--- config.mk ---
export PLATFORM = ihp-sg13g2
export DESIGN_NAME = reaction_ctrl
export DESIGN_NICKNAME = d
export VERILOG_FILES = /design/src/rtl/reaction_pkg.sv /design/src/rtl/reaction_ctrl_key_sync.sv /design/src/rtl/reaction_ctrl.sv
export SDC_FILE = /design/constraint.sdc
export NUM_CORES = 1
export LEC_CHECK = 0
export CORE_UTILIZATION = 38
export CTS_BUF_LIST = sg13g2_buf_2
export CTS_CLUSTER_SIZE = 6
export DETAILED_ROUTE_END_ITERATION = 8
export DONT_BUFFER_PORTS = 1
export GPL_TIMING_DRIVEN = 0
export HOLD_SLACK_MARGIN = 0.06
export SKIP_LAST_GASP = 1
export SLEW_MARGIN = 20
export SYNTH_ARGS = -nofsm -noshare
export SYNTH_HDL_FRONTEND = slang
export SYNTH_SLANG_ARGS = --single-unit
--- constraint.sdc ---
create_clock -name clk -period 2.3 [get_ports clk]
set_clock_uncertainty 0.05 [all_clocks]
set_input_delay 0.46 -clock clk [delete_from_list [all_inputs] [get_ports clk]]
set_output_delay 0.46 -clock clk [all_outputs]
set_load 0.02 [all_outputs]
--- src/rtl/reaction_pkg.sv ---
// reaction_pkg: shared types and constants for the reaction-timer controller.
//   - state_t       : controller FSM states
//   - LFSR_SEED/TAPS: 16-bit Galois LFSR seed and feedback mask (taps 16,14,13,11)
//   - DIV_MAX       : tick divider terminal count for the default clock/tick rates
//   - calc_div_max  : terminal count for arbitrary CLK_HZ/TICK_HZ
//   - calc_dly_w    : width of the random-delay register
package reaction_pkg;

    typedef enum logic [2:0] {
        S_IDLE = 3'd0,
        S_ARM  = 3'd1,
        S_WAIT = 3'd2,
        S_RUN  = 3'd3,
        S_DONE = 3'd4,
        S_FOUL = 3'd5,
        S_TOUT = 3'd6
    } state_t;

    localparam logic [15:0] LFSR_SEED = 16'hACE1;
    // Right-shifting Galois form: bit k of the mask feeds tap (k+1).
    localparam logic [15:0] LFSR_TAPS = 16'hB400;

    localparam int DEF_CLK_HZ  = 50_000_000;
    localparam int DEF_TICK_HZ = 1000;
    localparam int DIV_MAX     = DEF_CLK_HZ / DEF_TICK_HZ - 1;

    function automatic int calc_div_max(input int clk_hz, input int tick_hz);
        return clk_hz / tick_hz - 1;
    endfunction

    // Must hold MIN_DELAY_MS + 2^RAND_BITS - 1.
    function automatic int calc_dly_w(input int min_ms, input int rand_bits);
        int a;
        int b;
        a = rand_bits + 1;
        b = $clog2(min_ms + (1 << rand_bits));
        return (a > b) ? a : b;
    endfunction

endpackage

--- src/rtl/reaction_ctrl_key_sync.sv ---
// key_sync: 2-flop synchronizer plus falling-edge detector for an active-low key.
//   clk, reset_n : clock, async active-low reset
//   key_n        : raw key, active-low, asynchronous to clk
//   press        : one-clk pulse per press (held key gives one pulse)
module key_sync (
    input  logic clk,
    input  logic reset_n,
    input  logic key_n,
    output logic press
);

    logic sync1, sync2, prev;

    // Reset to the released level so no spurious press follows reset.
    always_ff @(posedge clk or negedge reset_n) begin
        if (!reset_n) begin
            sync1 <= 1'b1;
            sync2 <= 1'b1;
            prev  <= 1'b1;
        end else begin
            sync1 <= key_n;
            sync2 <= sync1;
            prev  <= sync2;
        end
    end

    assign press = prev & ~sync2;

endmodule

--- src/rtl/reaction_ctrl.sv ---
// reaction_ctrl: sequencer for the reaction-timer game's millisecond counter.
//   clk, reset_n  : clock, async active-low reset
//   start_n       : raw start key (active-low, async)
//   stop_n        : raw react key (active-low, async)
//   ms_count      : current value of the external ms counter
//   count_clr_n   : active-low counter clear, one clk per trial
//   count_en      : counter increment pulse, one per tick while running
//   led           : stimulus LED
//   result, best  : last and best reaction times (ms)
//   best_valid    : best holds a real score
//   foul, timeout : trial ended by early press / by reaching MAX_MS
//   busy          : controller has left IDLE
module reaction_ctrl
    import reaction_pkg::*;
#(
    parameter int CLK_HZ       = 50_000_000,
    parameter int TICK_HZ      = 1000,
    parameter int MIN_DELAY_MS = 1000,
    parameter int RAND_BITS    = 11,
    parameter int MAX_MS       = 999_999
) (
    input  logic        clk,
    input  logic        reset_n,
    input  logic        start_n,
    input  logic        stop_n,
    input  logic [19:0] ms_count,
    output logic        count_clr_n,
    output logic        count_en,
    output logic        led,
    output logic [19:0] result,
    output logic [19:0] best,
    output logic        best_valid,
    output logic        foul,
    output logic        timeout,
    output logic        busy
);

    localparam int DIV_TC = calc_div_max(CLK_HZ, TICK_HZ);
    localparam int DIV_W  = (DIV_TC > 0) ? $clog2(DIV_TC + 1) : 1;
    localparam int DLY_W  = calc_dly_w(MIN_DELAY_MS, RAND_BITS);

    state_t             state;
    logic               start_p, stop_p;
    logic [15:0]        lfsr;
    logic [DIV_W-1:0]   div;
    logic               tick;
    logic [DLY_W-1:0]   delay;
    logic               best_upd;

    key_sync u_start (.clk(clk), .reset_n(reset_n), .key_n(start_n), .press(start_p));
    key_sync u_stop  (.clk(clk), .reset_n(reset_n), .key_n(stop_n),  .press(stop_p));

    // Free-running LFSR; the value sampled at start_p sets the wait.
    always_ff @(posedge clk or negedge reset_n) begin
        if (!reset_n)
            lfsr <= LFSR_SEED;
        else
            lfsr <= (lfsr >> 1) ^ (lfsr[0] ? LFSR_TAPS : 16'h0000);
    end

    // Tick divider; zeroed in ARM so the first tick lands one full period later.
    always_ff @(posedge clk or negedge reset_n) begin
        if (!reset_n)
            div <= '0;
        else if (state == S_ARM || div == DIV_W'(DIV_TC))
            div <= '0;
        else
            div <= div + 1'b1;
    end

    assign tick = (div == DIV_W'(DIV_TC));

    // Stop wins over a coincident tick, so the latched result is the pre-tick count.
    assign count_en = (state == S_RUN) && tick && !stop_p;

    always_ff @(posedge clk or negedge reset_n) begin
        if (!reset_n) begin
            state       <= S_IDLE;
            delay       <= '0;
            count_clr_n <= 1'b1;
            led         <= 1'b0;
            result      <= '0;
            best        <= '0;
            best_valid  <= 1'b0;
            foul        <= 1'b0;
            timeout     <= 1'b0;
            busy        <= 1'b0;
            best_upd    <= 1'b0;
        end else begin
            count_clr_n <= 1'b1;
            best_upd    <= 1'b0;

            // Runs on the DONE entry cycle, once result already holds the new time.
            if (best_upd) begin
                if (!best_valid || result < best)
                    best <= result;
                best_valid <= 1'b1;
            end

            case (state)
                S_IDLE, S_DONE, S_FOUL, S_TOUT: begin
                    if (start_p) begin
                        state       <= S_ARM;
                        delay       <= DLY_W'(MIN_DELAY_MS) + DLY_W'(lfsr[RAND_BITS-1:0]);
                        foul        <= 1'b0;
                        timeout     <= 1'b0;
                        count_clr_n <= 1'b0;
                        busy        <= 1'b1;
                    end
                end
                S_ARM: begin
                    state <= S_WAIT;
                end
                S_WAIT: begin
                    if (stop_p) begin
                        state <= S_FOUL;
                        foul  <= 1'b1;
                    end else if (tick) begin
                        // Guarding <=1 keeps a zero load from wrapping.
                        if (delay <= DLY_W'(1)) begin
                            state <= S_RUN;
                            led   <= 1'b1;
                        end
                        delay <= delay - 1'b1;
                    end
                end
                S_RUN: begin
                    if (stop_p) begin
                        state    <= S_DONE;
                        led      <= 1'b0;
                        result   <= ms_count;
                        best_upd <= 1'b1;
                    end else if (ms_count == 20'(MAX_MS)) begin
                        state   <= S_TOUT;
                        led     <= 1'b0;
                        timeout <= 1'b1;
                        result  <= 20'(MAX_MS);
                    end
                end
                default: begin
                    state <= S_IDLE;
                    led   <= 1'b0;
                    busy  <= 1'b0;
                end
            endcase
        end
    end

endmodule
### Word level (Yosys, flattened, before mapping)

Index checks and enable logic that the tools add are counted.

| cells by class | value |
|---|---|
| shift operators | 0 |
| magnitude comparators | 2 |
| div/mod/pow operators | 0 |
| muxes and demuxes | 33 |
| eq/ne operators | 18 |
| reductions and logical operators | 21 |
| multiply operators | 0 |
| bitwise operators | 7 |
| add/sub/neg operators | 3 |

Operators by type and width:

| operator | number |
|---|---|
| $mux 20 | 2 |
| $mux 12 | 3 |
| $mux 16 | 2 |
| $pmux 12 s2 | 1 |
| $eq 20x20->1 const B | 1 |
| $lt 20x20->1 | 1 |
| $mux 3 | 6 |
| $add 16x1->16 const B | 1 |
| $eq 16x16->1 const B | 1 |
| $xor 15x16->16 | 1 |
| $mux 1 | 14 |
| $add 10x11->12 const A | 1 |
| $le 12x1->1 const B | 1 |
| $ne 2x2->1 const B | 6 |
| $pmux 3 s4 | 1 |
| $reduce_and 4->1 | 3 |
| $sub 12x1->12 const B | 1 |
| $eq 3x3->1 const B | 3 |
| $eq 3x2->1 const B | 2 |
| $ne 3x3->1 const B | 2 |
| $pmux 1 s2 | 3 |
| $reduce_and 2->1 | 3 |
| $reduce_bool 2->1 | 3 |
| $reduce_and 5->1 | 1 |
| 14 further kinds | 21 |

| storage, ports and cells | value |
|---|---|
| memory bits (read-only) | 0 |
| memory bits (writable) | 0 |
| bits of input ports | 24 |
| register bits after elaboration | 100 |
| word-level logic and storage cells | 103 |
| latch bits | 0 |
| memories kept | 0 |
| output and inout port bits | 47 |

### Logic depth before layout (Yosys ltp)

Gate-level depths: netlist of run 1.

| depth | value |
|---|---|
| depth in word-level cells | 5 |
| depth in mapped cells | 11 |
| depth with buffers taken out | 7 |

### Cells and area by module

From an unflattened synthesis of run 1, not the netlist that was laid out.

| second synthesis, totals | value |
|---|---|
| cell total of the unflattened synthesis | 471 |
| area, all modules | 8582.8 µm² |

Modules (own cells, without submodules):

| module | area an instance (µm²) | instances | sequential area each (µm²) | cells each |
|---|---|---|---|---|
| reaction_ctrl | 8252.5 | 1 | 4604.9 | 461 |
| key_sync | 165.1 | 2 | 147.0 | 5 |

### Worst setup path after synthesis of run 1

No wires, ideal clock.

| timing path | value |
|---|---|
| path kind | input to register |
| start point | input ms_count[9] |
| end point | register state[2] |
| path buffers | 0 |
| cell stages on the path | 6 |
| setup time | 132 ps |
| data arrival time | 1373 ps |
| data required time | 2118 ps |
| path slack | 745 ps |
| cells stage by stage | nand4_1 nor4_1 nand4_1 a221oi_1 nand4_1 o21ai_1 |

| on the way | value |
|---|---|
| longest elaborated chain between the ends | 3 |

Ends and longest elaborated chain:

| what | line | text |
|---|---|---|
| start, declared | reaction_ctrl.sv:26 | `input logic [19:0] ms_count,` |
| $eq 20x20->1 | reaction_ctrl.sv:133 | `end else if (ms_count == 20'(MAX_MS)) begin` |
| $ne 3x2->1 (no line) | - |  |
| $reduce_and 4->1 (no line) | - |  |
| end signal, assigned | reaction_ctrl.sv:129 | `state <= S_DONE;` |
| end signal, assigned | reaction_ctrl.sv:134 | `state <= S_TOUT;` |
| end signal, assigned | reaction_ctrl.sv:141 | `state <= S_IDLE;` |
| end, declared | reaction_ctrl.sv:42 | `state_t state;` |

Every way passes these cells.
A chain may end at the register's enable or synchronous reset.

### Worst setup path after layout of run 1

| timing path | value |
|---|---|
| start point | register result[11] |
| end point | register best[15] |

| on the way | value |
|---|---|
| longest elaborated chain between the ends | 3 |

Ends and longest elaborated chain:

| what | line | text |
|---|---|---|
| start, declared | reaction_ctrl.sv:30 | `output logic [19:0] result,` |
| start signal, assigned | reaction_ctrl.sv:131 | `result <= ms_count;` |
| start signal, assigned | reaction_ctrl.sv:137 | `result <= 20'(MAX_MS);` |
| $lt 20x20->1 | reaction_ctrl.sv:95 | `if (!best_valid \|\| result < best)` |
| $logic_or 1x1->1 | reaction_ctrl.sv:95 |  |
| $reduce_and 2->1 (no line) | - |  |
| end signal, assigned | reaction_ctrl.sv:96 | `best <= result;` |
| end, declared | reaction_ctrl.sv:31 | `output logic [19:0] best,` |

Every way passes these cells.

==> summary.md, run 1 <==
| Metric | Value |
|---|---|
| Max H-tree Level | 4 |
| Metal3 wire length | 7000 um |
| Vias in the first global route | 3432 |
| Post-Place Cells | 491 |
| Ranking of synthesized cells by area | dfrbpq_1 57%, mux2_1 4.7%, inv_1 4.5% |
| CP required | 2.49 ns |
| Wl on Metal2 | 7920 um |
| VDD IR max | 13800 uV |
| Leading area contributor after synthesis | dfrbpq_1 |
| Wire length per cell | 29.0 um |
| Cts bufs inserted | 17 |
| Average size of a mapped cell | 17.8 um^2 |
| Die Span Y | 185 um |
| Starting Density | 38.7% |
| Synth unique cells | 31 |
| Cell row count | 39 |
| Share of layout cells above drive strength 1 | 5.56% |
| Crit path DAT | 2.33 ns |
| Status | complete, but fails checks |
| Die width | 185 um |
| Total track usage | 6.12% |
| LEAKAGE | 0.859 uW |
| CTS root buffer | buf_2 |
| Worst hold margin | 0.154 ns |
| Tap Cells | 0 |
| Reg clk slew, reported paths | 0.08 ns |
| Metal4 routed WL | 199 um |
| Fin Setup TNS | 0 ns |
| N_diodes | 0 |
| Core area | 22000 um^2 |
| Synth Register Bits | 100 |
| Top cell type's share of synthesized area | 57.5% |
| Final worst setup slack | 0.156 ns |
| Hold Crit Class | reg -> reg |
| Setup WS pre-CTS | 0.0578 ns |
| Slew @ Worst Pin | 0.369 ns |
| FMAX | 0.466 GHz |
| Post-CTS Setup Bufs | 0 |
| Crit. End Element | register |
| Fill cell count | 1342 |
| Number of iterations in the first detailed-routing pass | 4 |
| Port Buffers | 0 |
| Max Root-Sink Buffers | 2 |
| Failing checks | fanout limit |
| Largest net degree at the start of global routing | 101 |
| Seq/Total Area, Yosys | 57.5% |
| Crit path max fanout | 8 |
| DR iter-0 viols | 151 |
| Synth warn | 1 |
| Final Hold Vio Count | 0 |
| RSZ-0062 raised after global routing | false |
| Area growth, synth to finish | 4.00% |
| Final worst-path cycle share | 93.2% |
| Dpl hpwl | 11300 um |
| CTS tree | built |
| Top Metal Used | Metal4 |
| Fin. max-slew vios | 0 |
| First-pass GRT wire length | 23700 um |
| Pins over their fanout limit | 1 |
| Final nets | 536 |
| Clock Sinks | 100 |
| Minimum clock period | 2.14 ns |
| Post-Syn Area | 8530 um^2 |
| Via count | 3349 |
| Final non-filler cell total | 522 |
| Final WL | 15100 um |
| Worst setup SP type | register |
| Die ar. | 34100 um^2 |
| Setup CP Type | reg -> reg |
| PD cells | 593 nW/um^2 |
| Gpl congestion | 0.472 |
| Endpoints failing setup | 0 |
| Max-cap violations | 0 |
| Routed Antenna Nets | 0 |
| Post-Syn Nets | 503 |
| Grt total ovfl | 0 |
| Slew margin rel. | 85.3% |
| Vias per cell | 6.42 |
| Initial antenna violation count | 0 |
| # DRC | 0 |
| Worst skew pair latency | 0.35 ns |
| # IOs | 71 |
| Cell count after synthesis | 479 |
-- per-stage QoR --
stage	power [uW]	area (um^2)	utilization, %
after floorplan	4390	8530	-
after global placement	4690	8530	38.7
after detailed placement	4780	8610	39.1
after CTS	5290	8830	40.1
after global routing	5540	8870	40.3
final	5260	8870	40.3
-- power by group --
group	switching [uW]	total, uW	internal [uW]
logic	589	1120	534
clock network	367	529	161
registers	587	3610	3020
-- kinds of logic after synthesis --
family	count (synthesis)	share of synthesized area [%]
compound gates	94	11.4
xor+xnor	25	4.26
buf+inv	88	6.73
flops	100	57.5
mux	22	4.68
simple gates	150	15.5
-- placed cells by master, fill, tap and decap left out --
cell type | Yosys | final
nor4_1 | 9 | 9
nor3_1 | 7 | 7
and3_1 | 2 | 2
a22oi_1 | 35 | 35
nor2b_1 | 12 | 12
o21ai_1 | 32 | 32
and2_1 | 8 | 8
mux2_1 | 22 | 22
buf_1 | 9 | 20
nor2_2 | 1 | 1
dlygate4sd3_1 | 0 | 2
and4_1 | 2 | 2
dfrbpq_1 | 100 | 100
nor4_2 | 1 | 1
a21o_1 | 6 | 6
nand3_1 | 13 | 13
buf_4 | 3 | 3
nand2b_1 | 18 | 18
a21oi_1 | 15 | 15
or3_1 | 1 | 1
inv_1 | 70 | 82
nand4_1 | 7 | 7
nand3b_1 | 1 | 1
nand2_1 | 32 | 32
nor2_1 | 31 | 31
buf_8 | 2 | 2
or4_1 | 1 | 1
a221oi_1 | 6 | 6
xnor2_1 | 13 | 13
xor2_1 | 12 | 12
or2_1 | 4 | 4
buf_2 | 4 | 22
-- worst max-delay path, cell delays in order (launching register included) --
cell and delay, ns:
dfrbpq_1 0.32, nand2_1 0.09, a221oi_1 0.20, inv_1 0.06, nor4_1 0.26, nand3_1 0.13, nand2_1 0.06, buf_4 0.10
buf_2 0.17, buf_8 0.12, buf_1 0.24, mux2_1 0.22
-- area by class of cell --
type | count | area [um^2] | area share, %
Clock inverter | 12 | 65.3 | 0.737
Timing Repair Buffer | 14 | 122 | 1.37
Clock buffer | 17 | 154 | 1.74
Buffer | 18 | 192 | 2.17
Inverter | 70 | 381 | 4.30
Multi-Input combinational cell | 291 | 3050 | 34.4
Sequential cell | 100 | 4900 | 55.2
-- per-layer routing --
metal	up-vias	track usage (%)
Metal5	-	0
Metal2	1550	15.0
Metal1	1759	-
Metal3	40	10.0
Metal4	0	0
-- flip-flops by register name, indices dropped and copies added (netlist names), 3 cells and up --
register / flops
best: 20
delay: 12
div: 16
lfsr: 16
result: 20
state: 3
-- what timing repair did --
item                                   in CTS  in global routing
resized for setup                           0                  1
setup endpoints to repair                   0                  8
hold buffers                                0                  2
endpoints found under the hold margin       0                  2
-- synth_stat cells (all sizes together) --
library cell / count
a21o: 6
a21oi: 15
a221oi: 6
a22oi: 35
and2: 8
and3: 2
and4: 2
buf: 18
dfrbpq: 100
inv: 70
mux2: 22
nand2: 32
nand2b: 18
nand3: 13
nand3b: 1
nand4: 7
nor2: 32
nor2b: 12
nor3: 7
nor4: 10
o21ai: 32
or2: 4
or3: 1
or4: 1
xnor2: 13
xor2: 12
-- path summary, 6_finish.rpt --
kind / from / endpoint / slack, ns / depth (start not counted)
max: result[11]$_DFFE_PN0P_ / best[15]$_DFFE_PN0P_ / 0.16 / 11
max reg2reg: result[11]$_DFFE_PN0P_ / best[15]$_DFFE_PN0P_ / 0.16 / 11
min reg2reg: u_stop.sync1$_DFF_PN1_ / u_stop.sync2$_DFF_PN1_ / 0.15 / 0
min in group asynchronous: reset_n / lfsr[4]$_DFF_PN0_ / 0.16 / 0
max in group asynchronous: reset_n / result[14]$_DFFE_PN0P_ / 1.96 / 0
min: u_stop.sync1$_DFF_PN1_ / u_stop.sync2$_DFF_PN1_ / 0.15 / 0
(Power assumes the default switching activity.)
==> inputs of run 2 (changes only) <==
PLACE_DENSITY = 0.56   (was not set)
RECOVER_POWER = 100   (was not set)
==> run 2 against run 1 <==
Against the previous run: the run still ends with fanout limit unresolved; count of clock-buffer cells in the layout unchanged; hold slack about the same; via count is 1.2% higher; non-clock buffer count unchanged; total power about the same; clock power rose by 2%; first-iteration DRC count up 21%; sequential share of layout area is 0.19 points higher; critical path depth stayed put; largest cell class unchanged.
==> summary.md, run 2 (synthesized netlist as in run 1, its figures left out) <==
| Metric | Value |
|---|---|
| Status | complete, but fails checks |
| Failing checks | fanout limit |
| Top Family by Delay on Critical Path | compound AO/OA/AOI/OAI gates |
| First-pass GRT wire length | 23900 um |
| Fin. max-slew vios | 0 |
| Crit-path max cell delay | 0.31 ns |
| Share of layout cells above drive strength 1 | 4.21% |
| Die Span Y | 185 um |
| Commonest non-fill, non-tap cell in the layout | dfrbpq_1 |
| Slowest CP cell | dfrbpq_1 |
| Grt total ovfl | 0 |
| Die ar. | 34100 um^2 |
| Number of iterations in the first detailed-routing pass | 4 |
| N_diodes | 0 |
| Post-place instance area | 8610 um^2 |
| Post-CTS Setup Bufs | 0 |
| PD cells | 594 nW/um^2 |
| RSZ-0062 raised after global routing | false |
| Crit. End Element | register |
| Crit path DAT | 2.30 ns |
| Via count | 3390 |
| Vias in the first global route | 3544 |
| Crit path max fanout | 8 |
| Total track usage | 6.24% |
| Port Buffers | 0 |
| Largest net degree at the start of global routing | 101 |
| Die width | 185 um |
| Routed Antenna Nets | 0 |
| # DRC | 0 |
| CTS root buffer | buf_2 |
| Reg clk slew, reported paths | 0.08 ns |
| Final nets | 536 |
| Max Root-Sink Buffers | 2 |
| Final worst-path cycle share | 91.2% |
| VDD IR max | 3210 uV |
| Final Hold Vio Count | 0 |
| LEAKAGE | 0.860 uW |
| Area growth, synth to finish | 3.64% |
| Largest registers | best: 20 flops, result: 20 flops |
| Clock Sinks | 100 |
| Max H-tree Level | 4 |
| Dpl hpwl | 11100 um |
| Core area | 22000 um^2 |
| Commonest cells after routing, fill and taps aside | 100 x dfrbpq_1, 82 x inv_1, 35 x a22oi_1 |
| Starting Density | 38.7% |
| FMAX | 0.477 GHz |
| Wire length per cell | 29.2 um |
| Sum of buffers and inverters on the critical path | 4 |
| Minimum clock period | 2.10 ns |
| # IOs | 71 |
| Worst setup SP type | register |
| Initial antenna violation count | 0 |
| Setup CP Type | reg -> reg |
| DR iter-0 viols | 182 |
| Fill cell count | 1338 |
| Cell row count | 39 |
| CTS tree | built |
| Fin Setup TNS | 0 ns |
| Vias per cell | 6.49 |
| Pins over their fanout limit | 1 |
| Slew @ Worst Pin | 0.382 ns |
| Hold Crit Class | reg -> reg |
| Gpl congestion | 0.464 |
| Max-cap violations | 0 |
| Slew margin rel. | 84.8% |
| Endpoints failing setup | 0 |
| Fin area | 8840 um^2 |
| Cts bufs inserted | 17 |
| Worst skew pair latency | 0.36 ns |
| Cell-by-cell trace of the critical path | nand2_1 > a221oi_1 > a221oi_1 > o21ai_1 > a21oi_1 > nand2_1 > buf_4 > buf_2 > buf_8 > buf_1 > mux2_1 |
| Final WL | 15300 um |
| Tap Cells | 0 |
| CP required | 2.50 ns |
[run 2: changes by cell type in the layout (fill, tap and decap cells not counted)]
cell | previous run | this run
buf_8 | 2 | 1
buf_1 | 20 | 26
buf_2 | 22 | 18
buf_4 | 3 | 1
dlygate4sd2_1 | 0 | 1
[run 2: through the flow]
step | instances | power [uW] | hold slack [ns] | setup WS, ns | utilization (%)
3_3_place_gp | 479 | 4700 | 0.134 | 0.445 | 38.7
4_1_cts | 521 | 5290 | 0.0693 | 0.0693 | 40.3
3_5_place_dp | 491 | 4760 | 0.134 | 0.0374 | 39.1
6_report | 522 | 5250 | 0.154 | 0.203 | 40.2
2_1_floorplan | 479 | 4390 | 0.134 | 0.745 | -
5_1_grt | 522 | 5560 | 0.0816 | 0.0209 | 40.2
[run 2: final cells by class]
type	instances	area, um^2	share of cell area [%]
repair buffers	14	122	1.38
multi-input cells	291	3050	34.6
inverters	70	381	4.31
plain buffers	18	161	1.83
clock inverters	12	65.3	0.739
clock buffers	17	154	1.75
flip-flops and latches	100	4900	55.4
[run 2: power breakdown]
part | internal [uW] | switching (uW) | total [uW]
clock network | 161 | 381 | 542
logic | 528 | 593 | 1120
registers | 3020 | 572 | 3590
[run 2: final timing paths]
check / start / end / slack (ns) / depth (start not counted)
max in group asynchronous: reset_n / result[17]$_DFFE_PN0P_ / 1.99 / 0
max reg2reg: result[11]$_DFFE_PN0P_ / best[9]$_DFFE_PN0P_ / 0.20 / 11
min reg2reg: u_start.sync1$_DFF_PN1_ / u_start.sync2$_DFF_PN1_ / 0.15 / 0
min in group asynchronous: reset_n / lfsr[5]$_DFF_PN1_ / 0.16 / 0
min: u_start.sync1$_DFF_PN1_ / u_start.sync2$_DFF_PN1_ / 0.15 / 0
max: result[11]$_DFFE_PN0P_ / best[9]$_DFFE_PN0P_ / 0.20 / 11
[run 2: per-layer routing]
metal   global-route usage (%)  wire, um  vias to the layer above
Metal4                       0       299                        0
Metal2                    15.3      7920                     1579
Metal3                    10.1      7040                       50
Metal5                       0         0                        -
Metal1                       -         -                     1761
[run 2: repair_timing]
item,CTS,global route
endpoints found under the setup margin,8,8
hold buffers,1,1
resized for setup,1,1
hold endpoints to repair,1,1
==> inputs of run 3 (changes only) <==
BUFFER_PORTS_ARGS = -buffer_cell sg13g2_buf_2   (was not set)
DONT_BUFFER_PORTS = not set   (was 1)
PLACE_DENSITY = 0.6   (was 0.56)
RECOVER_POWER = 25   (was 100)
==> run 3 against run 2 <==
Against the previous run: the run still ends with fanout limit unresolved; design area rose by 8.5%; hold slack better by 0.00077 ns; die area is the same; sequential cell count is the same; largest cell class unchanged; highest routed layer is now Metal5.
==> summary.md, run 3 (synthesized netlist as in run 1, its figures left out) <==
| Metric | Value |
|---|---|
| Commonest cells after routing, fill and taps aside | 100 x dfrbpq_1, 90 x buf_2, 82 x inv_1 |
| # IOs | 71 |
| Final nets | 621 |
| Hold Path End | u_stop.sync2$_DFF_PN1_ |
| Worst reg2reg endpoint | best[13]$_DFFE_PN0P_ |
| # DRC | 0 |
| Hold path depth | 0 |
| FMAX | 0.476 GHz |
| DR iter-0 viols | 193 |
| Cts bufs inserted | 17 |
| Post-cts repair resize count | 0 |
| Hold Crit Class | reg -> reg |
| Port Buffers | 70 |
| Failing checks | fanout limit |
| Starting Density | 38.7% |
| Crit-path max cell delay | 0.24 ns |
| Area growth, synth to finish | 12.5% |
| Largest net degree at the start of global routing | 17 |
| Fin. max-slew vios | 0 |
| Grt total ovfl | 0 |
| Gpl congestion | 0.464 |
| Via count | 3619 |
| Max-cap violations | 0 |
| Status | complete, but fails checks |
| Worst hold margin | 0.155 ns |
| First-pass GRT wire length | 25100 um |
| Worst skew pair latency | 0.35 ns |
| CP required | 2.48 ns |
| Largest registers | best: 20 flops, result: 20 flops |
| Cell row count | 39 |
| Final worst-path cycle share | 91.3% |
| Total track usage | 6.38% |
| PD cells | 572 nW/um^2 |
| Cell-by-cell trace of the critical path | or2_1 > a221oi_1 > inv_1 > nor4_1 > nand3_1 > nand2_1 > buf_4 > buf_1 > buf_8 > buf_1 > mux2_1 |
| Worst setup SP type | register |
| Wire length per cell | 25.7 um |
| Setup CP Type | reg -> reg |
| Fin Setup TNS | 0 ns |
| Setup WS pre-CTS | 0.191 ns |
| Worst r2r src | result[11]$_DFFE_PN0P_ |
| Final WL | 15600 um |
| Cells on worst reg2reg path | 11 |
| Tap Cells | 0 |
| Hold Crit Start | u_stop.sync1$_DFF_PN1_ |
| Die ar. | 34100 um^2 |
| Crit. End Element | register |
| LEAKAGE | 0.815 uW |
| N_diodes | 0 |
| VDD IR max | 4820 uV |
| Initial antenna violation count | 0 |
| Design Power | 5480 uW |
| Final Hold Vio Count | 0 |
| Slew @ Worst Pin | 0.346 ns |
| Pins over their fanout limit | 1 |
| Commonest non-fill, non-tap cell in the layout | dfrbpq_1 |
| Number of iterations in the first detailed-routing pass | 5 |
| Clock Sinks | 100 |
| Minimum clock period | 2.10 ns |
| Vias in the first global route | 3849 |
| CTS tree | built |
| Max H-tree Level | 4 |
| Die width | 185 um |
| Core area | 22000 um^2 |
| RSZ-0062 raised after global routing | false |
| Die Span Y | 185 um |
| Dpl hpwl | 12200 um |
| Reg clk slew, reported paths | 0.08 ns |
| Slew margin rel. | 86.2% |
| Final worst setup slack | 0.200 ns |
| CTS root buffer | buf_2 |
| Crit path top cell by count | buf_1 |
| Endpoints failing setup | 0 |
| Slowest CP cell | dfrbpq_1 |
| Hold_buf cts | 0 |
| Flop-to-flop setup slack | 0.20 ns |
| Vias per cell | 5.96 |
| Crit path DAT | 2.28 ns |
| Post-CTS Setup Bufs | 0 |
| Crit path max fanout | 8 |
| Share of layout cells above drive strength 1 | 16.0% |
| Routed Antenna Nets | 0 |
| Max Root-Sink Buffers | 2 |
-- run 3: worst max path at each step --
stage,startpoint,endpoint,slack [ns],depth (start not counted)
after global routing,result[11]$_DFFE_PN0P_,best[15]$_DFFE_PN0P_,0.004,11
after floorplan,ms_count[9],state[2]$_DFFE_PN0P_,0.74,6
final,result[11]$_DFFE_PN0P_,best[13]$_DFFE_PN0P_,0.20,11
after CTS,result[11]$_DFFE_PN0P_,best[13]$_DFFE_PN0P_,0.17,11
after detailed placement,result[11]$_DFFE_PN0P_,best[8]$_DFFE_PN0P_,0.19,11
after global placement,reset_n,result[18]$_DFFE_PN0P_,0.27,1
-- run 3: metrics by stage --
step                cell area [um^2]  utilization [%]  cells
finish                          9590             43.6    607
global route                    9590             43.6    607
CTS                             9590             43.6    607
detailed placement              9370             42.6    578
global placement                9160             41.6    549
floorplan                       8530                -    479
-- run 3: where the power goes --
part           internal, uW  switching, uW
logic                   720            897
registers              3020            328
clock network           160            361
-- run 3: metal layers --
| layer | wire length [um] | track usage [%] |
|---|---|---|
| Metal2 | 8060 | 15.7 |
| Metal3 | 7130 | 10.2 |
| Metal4 | 425 | 0.198 |
| Metal5 | 12 | 0 |
-- run 3: layout make-up --
| class | count | area [um^2] |
|---|---|---|
| plain buffers | 18 | 192 |
| multi-input cells | 291 | 3050 |
| repair buffers | 99 | 844 |
| fillers | 1359 | 12400 |
| clock buffers | 17 | 154 |
| flip-flops and latches | 100 | 4900 |
| clock inverters | 12 | 65.3 |
| inverters | 70 | 381 |
-- run 3: critical path, delay by kind of cell, from the launching register on --
family	cells	cell delay [ns]
mux	1	0.22
flops	1	0.24
simple gates	4	0.51
buf+inv	5	0.78
compound gates	1	0.18
